<file path="src/rtl/cpu_types_pkg.sv">
`default_nettype none
// ============================================================================
//  Module      : cpu_types_pkg
//  Description : Shared CPU datapath types: machine word, ALU opcodes and the
//                ALU scheduler state encoding.
//  Revision    : 1.0 - initial release
// ============================================================================
package cpu_types_pkg;

    typedef logic [31:0] word_t;

    typedef enum logic [3:0] {
        ALU_ADD  = 4'h0,
        ALU_SUB  = 4'h1,
        ALU_AND  = 4'h2,
        ALU_OR   = 4'h3,
        ALU_XOR  = 4'h4,
        ALU_SLL  = 4'h5,
        ALU_SRL  = 4'h6,
        ALU_SRA  = 4'h7,
        ALU_SLT  = 4'h8,
        ALU_SLTU = 4'h9
    } aluop_t;

    typedef enum logic [1:0] {
        IDLE = 2'd0,
        EXEC = 2'd1,
        RESP = 2'd2
    } sched_state_t;

    localparam int SCHED_NREQ = 2;

endpackage
`default_nettype wire

</file>
<file path="src/rtl/rr_arb2.sv">
`default_nettype none
// ============================================================================
//  Module      : rr_arb2
//  Description : Combinational two-way round-robin grant selection. A lone
//                requester always wins; on contention the prio input decides.
//  Revision    : 1.0 - initial release
// ============================================================================
module rr_arb2 (
    input  logic [1:0] req_valid,
    input  logic       prio,
    output logic       grant,
    output logic       grant_valid
);

    // Pick the winner: single requester wins outright, a tie goes to prio
    always_comb begin
        grant_valid = |req_valid;
        grant       = (req_valid == 2'b11) ? prio : req_valid[1];
    end

endmodule
`default_nettype wire

</file>
<file path="src/rtl/alu_sched.sv">
`default_nettype none
// ============================================================================
//  Module      : alu_sched
//  Description : Shares one external ALU between two requesters. Round-robin
//                arbitration, registered operands, one EXEC cycle, then the
//                captured result/flags are returned on a valid/ready response
//                to the granted requester.
//                Optional grant counters enabled by `define ALU_SCHED_STATS_EN.
//  Revision    : 1.0 - initial release
// ============================================================================
module alu_sched
    import cpu_types_pkg::*;
#(
    parameter int NREQ  = SCHED_NREQ,
    parameter int CNT_W = 16
) (
    input  logic             CLK,
    input  logic             RST,
`ifdef ALU_SCHED_STATS_EN
    input  logic             cnt_clr,
    output logic [CNT_W-1:0] grant_cnt0,
    output logic [CNT_W-1:0] grant_cnt1,
`endif
    input  logic [1:0]       req_valid,
    output logic [1:0]       req_ready,
    input  logic [7:0]       req_opcode,
    input  logic [63:0]      req_port_a,
    input  logic [63:0]      req_port_b,
    output logic [1:0]       rsp_valid,
    input  logic [1:0]       rsp_ready,
    output logic [31:0]      rsp_port_o,
    output logic             rsp_negative,
    output logic             rsp_overflow,
    output logic             rsp_zero,
    output logic [3:0]       alu_opcode,
    output logic [31:0]      alu_port_a,
    output logic [31:0]      alu_port_b,
    input  logic [31:0]      alu_port_o,
    input  logic             alu_negative,
    input  logic             alu_overflow,
    input  logic             alu_zero,
    output logic             busy
);

    // The datapath is hard-wired for exactly two requesters
    if (NREQ != 2 || CNT_W < 1) begin : g_bad_param
        $error("alu_sched supports only NREQ == 2 and CNT_W >= 1");
    end

    sched_state_t r_state;
    sched_state_t w_state_nxt;
    logic         r_prio;
    logic         r_owner;
    logic [3:0]   r_opcode;
    word_t        r_port_a;
    word_t        r_port_b;
    word_t        r_result;
    logic         r_negative;
    logic         r_overflow;
    logic         r_zero;
    logic         w_grant;
    logic         w_grant_valid;
    logic         w_accept;
    logic [3:0]   w_sel_opcode;
    word_t        w_sel_port_a;
    word_t        w_sel_port_b;

    rr_arb2 u_arb (
        .req_valid   (req_valid),
        .prio        (r_prio),
        .grant       (w_grant),
        .grant_valid (w_grant_valid)
    );

    // Operand fields of whichever requester currently holds the grant
    always_comb begin
        w_sel_opcode = w_grant ? req_opcode[7:4]  : req_opcode[3:0];
        w_sel_port_a = w_grant ? req_port_a[63:32] : req_port_a[31:0];
        w_sel_port_b = w_grant ? req_port_b[63:32] : req_port_b[31:0];
    end

    // State register
    always_ff @(posedge CLK) begin
        if (RST) begin
            r_state <= IDLE;
        end else begin
            r_state <= w_state_nxt;
        end
    end

    // Next state and request/response handshake outputs
    always_comb begin
        w_state_nxt = r_state;
        req_ready   = 2'b00;
        rsp_valid   = 2'b00;
        w_accept    = 1'b0;
        case (r_state)
            IDLE: begin
                if (w_grant_valid) begin
                    req_ready[w_grant] = 1'b1;
                    w_accept           = 1'b1;
                    w_state_nxt        = EXEC;
                end
            end
            EXEC: begin
                w_state_nxt = RESP;
            end
            RESP: begin
                rsp_valid[r_owner] = 1'b1;
                if (rsp_ready[r_owner]) begin
                    w_state_nxt = IDLE;
                end
            end
            default: begin
                w_state_nxt = IDLE;
            end
        endcase
    end

    // Operand capture on accept, result capture at the end of EXEC
    always_ff @(posedge CLK) begin
        if (RST) begin
            r_prio     <= 1'b0;
            r_owner    <= 1'b0;
            r_opcode   <= 4'h0;
            r_port_a   <= '0;
            r_port_b   <= '0;
            r_result   <= '0;
            r_negative <= 1'b0;
            r_overflow <= 1'b0;
            r_zero     <= 1'b0;
        end else begin
            if (w_accept) begin
                r_opcode <= w_sel_opcode;
                r_port_a <= w_sel_port_a;
                r_port_b <= w_sel_port_b;
                r_owner  <= w_grant;
                r_prio   <= ~w_grant;
            end
            if (r_state == EXEC) begin
                r_result   <= alu_port_o;
                r_negative <= alu_negative;
                r_overflow <= alu_overflow;
                r_zero     <= alu_zero;
            end
        end
    end

    assign alu_opcode   = r_opcode;
    assign alu_port_a   = r_port_a;
    assign alu_port_b   = r_port_b;
    assign rsp_port_o   = r_result;
    assign rsp_negative = r_negative;
    assign rsp_overflow = r_overflow;
    assign rsp_zero     = r_zero;
    assign busy         = (r_state != IDLE);

`ifdef ALU_SCHED_STATS_EN
    logic [CNT_W-1:0] r_cnt0;
    logic [CNT_W-1:0] r_cnt1;

    // Saturating per-requester grant counters; clear beats a same-cycle grant
    always_ff @(posedge CLK) begin
        if (RST || cnt_clr) begin
            r_cnt0 <= '0;
            r_cnt1 <= '0;
        end else if (w_accept) begin
            if (!w_grant && (r_cnt0 != {CNT_W{1'b1}})) begin
                r_cnt0 <= r_cnt0 + CNT_W'(1);
            end
            if (w_grant && (r_cnt1 != {CNT_W{1'b1}})) begin
                r_cnt1 <= r_cnt1 + CNT_W'(1);
            end
        end
    end

    assign grant_cnt0 = r_cnt0;
    assign grant_cnt1 = r_cnt1;
`endif

endmodule
`default_nettype wire

</file>
<file path="config.mk">
export PLATFORM = ihp-sg13g2
export DESIGN_NAME = alu_sched
export DESIGN_NICKNAME = d
export VERILOG_FILES = /design/src/rtl/cpu_types_pkg.sv /design/src/rtl/rr_arb2.sv /design/src/rtl/alu_sched.sv
export SDC_FILE = /design/constraint.sdc
export NUM_CORES = 1
export LEC_CHECK = 0
export ABC_CLOCK_PERIOD_IN_PS = 1400
export BUFFER_PORTS_ARGS = -buffer_cell sg13g2_buf_4
export CAP_MARGIN = 10
export CORE_ASPECT_RATIO = 1.5
export CORE_MARGIN = 20
export CORE_UTILIZATION = 40
export CTS_CLUSTER_DIAMETER = 120
export DETAILED_ROUTE_END_ITERATION = 7
export PLACE_DENSITY_LB_ADDON = 0.1
export SLEW_MARGIN = 5
export SYNTH_ARGS = -nofsm -noshare
export SYNTH_HDL_FRONTEND = slang
export SYNTH_SLANG_ARGS = --single-unit
</file>
<file path="constraint.sdc">
create_clock -name CLK -period 1.4 [get_ports CLK]
set_clock_uncertainty 0.05 [all_clocks]
set_input_delay 0.21 -clock CLK [delete_from_list [all_inputs] [get_ports CLK]]
set_output_delay 0.21 -clock CLK [all_outputs]
set_load 0.01 [all_outputs]
</file>
==> results by group <==
Logic synthesis
  – Multiplexer share of the synthesized area: 0%
  – Simple-Gate Fraction of Synth Area: 11.4%
  – Library cells used by synthesis: 18
  – XOR/XNOR Fraction of Synth Area: 0%
  – Synthesis Warnings: 1
  – Largest family of logic cells by synthesized area: compound AO/OA/AOI/OAI gates
  – Post-synthesis compound-gate area fraction: 23.4%
  – Mean Syn Cell Area: 17.7 um2
  – Register bit total from synthesis: 107
  – Mapped Area: 9020 um2
  – Mapped Cells: 511
  – Seq/Total Area, Yosys: 58.1%

Timing
  – Final Hold Viols: 0
  – RSZ-0062 raised after global routing: false
  – Max-fanout violation count: 1
  – Worst-Margin Slew: 0.304 ns
  – Fmax: 769 MHz
  – Slew margin rel.: 87.9%
  – Setup TNS: 0 ns
  – Final setup vio count: 0
  – Hold slack final: 0.0281 ns
  – Min Clock Period, post-route: 1.30 ns
  – Fin crit share: 92.8%
  – Slew Limit Fails: 0

Pwr
  – LEAKAGE: 564 nW
  – Clock Power Share: 30.7%
  – Sequential share of power: 54.1%
  – Cell-internal power: 6.91 mW
  – Pwr/cell area: 574 nW/um2
  – Worst VDD drop: 12.9 mV
  – Switching Fraction: 18.3%
  – Combinational power share: 15.2%
  – Sw power: 1.55 mW

Layout
  – Register area: 5240 um2
  – Diodes inserted: 0
  – Share of layout cells above drive strength 1: 34.0%
  – Synth-to-Final Area Change: 63.6%
  – Final #Nets: 1122
  – Filler instances: 1070
  – Footprint of the multi-input gates: 3140 um2

Floorplanning
  – Die footprint: 36400 um2
  – Ports: 285
  – Horiz. Die Dim: 163 um
  – Die Height: 224 um
  – FP Rows: 47
  – Area of the core: 21700 um2
  – Initial Utilization: 41.5%
  – Tapcells: 0

Clock network
  – Worst skew pair latency: 0.30 ns
  – CTS sink cnt: 107
  – CTS Hold Bufs: 0
  – Clk pin slew, worst setup/hold paths: 0.03 ns
  – Root Driver: buf_8
  – Clock buffer depth: 2
  – Inserted Clock Buffers: 17
  – H-tree depth: 4
  – CTS tree: built

Detailed routing
  – Post-DRT Antenna Nets: 0
  – DRC Markers: 0
  – DR iter-0 viols: 227
  – Via/cell ratio: 5.16
  – DRT Wirelength: 26.1 mm
  – DR vias: 4888
  – Wire per inst: 27.5 um
  – Drt first pass iters: 4

Hold path
  – Hold crit path type: primary input to flop

GRT
  – Largest net degree at the start of global routing: 17
  – All-Layer GR Usage: 9.59%
  – Initial antenna violation count: 0
  – Vias in the first global route: 5165
  – First-pass GRT wire length: 38.3 mm
  – Gr ovfl total: 0

Critical path
  – Worst EP arrival: 1.04 ns
  – Crit-path max FO: 7
  – Startpoint types: flop
  – Critical Path Sink Type: output pin
  – Worst Path Required: 1.14 ns
  – Critical path class: flop to output pin

Placed design
  – Gpl congestion: 0.625
  – IO Port Bufs: 284
  – Hpwl dp: 22.3 mm

Status
  – Failing checks: max-fanout violations
  – Status: finished, violations left

Job
  – Max-Cap Viols: 0
==> metal layers <==
layer | global-route usage (%) | vias up | routed length [um]
Metal1 | - | 2632 | -
Metal2 | 23.7 | 2186 | 13400
Metal3 | 15.3 | 70 | 11900
Metal4 | 0.245 | 0 | 705
Metal5 | 0 | - | 0
==> area by class of cell <==
| class | instances | share of cell area [%] |
|---|---|---|
| clock buffers | 17 | 5.08 |
| clock inverters | 5 | 0.184 |
| inverters | 2 | 0.0738 |
| repair buffers | 358 | 32.6 |
| tie cells | 107 | 5.26 |
| multi-input cells | 352 | 21.3 |
| flip-flops and latches | 107 | 35.5 |
==> critical path: stages (launching register included) <==
cell	delay [ns]
dfrbpq_1	0.20
nor2_2	0.10
and3_1	0.23
buf_8	0.12
buf_4	0.09
==> cells by family (layout without fill, tap and decap cells) <==
family | Yosys count | count (layout)
flops | 107 | 107
simple gates | 137 | 137
other cells | 1 | 107
buf+inv | 51 | 382
compound gates | 215 | 215
==> flip-flops by register name, indices dropped and copies added (netlist names) <==
register and cells:
rsp_zero 1, alu_port_b 32, rsp_negative 1, rsp_overflow 1, r_prio 1, r_owner 1
r_state 2, rsp_port_o 32, alu_port_a 32, alu_opcode 4
==> per-stage QoR <==
stage / cell area (um2) / utilization, % / total power [mW] / worst slack [ns] / instances
CTS: 14800 / 67.8 / 8.52 / 0.0214 / 948
finish: 14800 / 67.9 / 8.46 / 0.100 / 948
floorplan: 9790 / - / 5.15 / 0.492 / 617
detailed placement: 14000 / 64.2 / 5.90 / 0.159 / 925
global route: 14800 / 67.9 / 8.74 / 0.00377 / 948
global placement: 14000 / 64.2 / 5.87 / 0.193 / 925
==> synthesized netlist by cell type <==
master | number | area, um2
o21ai_1 | 41 | 372
and3_1 | 2 | 25.4
dfrbpq_1 | 107 | 5240
nand2b_1 | 4 | 36.3
and2_1 | 1 | 9.07
buf_4 | 5 | 72.6
nor2_2 | 3 | 32.7
a21oi_1 | 106 | 962
inv_1 | 2 | 10.9
nand2_1 | 120 | 871
buf_1 | 22 | 160
buf_2 | 9 | 81.6
nor2_1 | 4 | 29.0
buf_8 | 13 | 307
tiehi | 1 | 7.26
a22oi_1 | 48 | 521
a21o_1 | 20 | 254
nor2b_1 | 3 | 27.2
==> repair_timing <==
item,CTS,global route
setup buffers,1,1
resized for setup,1,1
gates cloned,0,0
pin swaps,1,2
setup endpoints to repair,1,5
==> path summary, 6_finish.rpt <==
kind / startpoint / endpoint / slack [ns] / cells after the start
worst max-delay path: r_state[0] / req_ready[0] / 0.10 / 4
worst min-delay path: alu_port_o[24] / rsp_port_o[24] / 0.03 / 3
worst max register to register: r_state[0] / alu_port_b[4] / 0.18 / 7
worst min register to register: rsp_port_o[24] / rsp_port_o[24] / 0.25 / 2
==> cell usage in the layout, fill, tap and decap left out, types with 3 or more instances in the layout <==
| cell | count |
|---|---|
| buf_16 | 16 |
| buf_1 | 57 |
| buf_2 | 7 |
| buf_8 | 8 |
| dfrbpq_1 | 107 |
| o21ai_1 | 41 |
| buf_4 | 287 |
| nor2_1 | 4 |
| inv_1 | 7 |
| nor2_2 | 3 |
| a21oi_1 | 106 |
| a21o_1 | 20 |
| nand2_1 | 120 |
| nor2b_1 | 3 |
| a22oi_1 | 48 |
| tiehi | 107 |
| nand2b_1 | 4 |
==> power groups by stage <==
stage / sequential, mW / combinational (mW) / clock [mW]
4_1_cts: 4.58 / 1.29 / 2.64
3_5_place_dp: 4.62 / 1.28 / 0
3_3_place_gp: 4.61 / 1.26 / 0
2_1_floorplan: 4.64 / 0.512 / 0
6_report: 4.58 / 1.29 / 2.59
5_1_grt: 4.60 / 1.40 / 2.75
(Power assumes the default switching activity.)
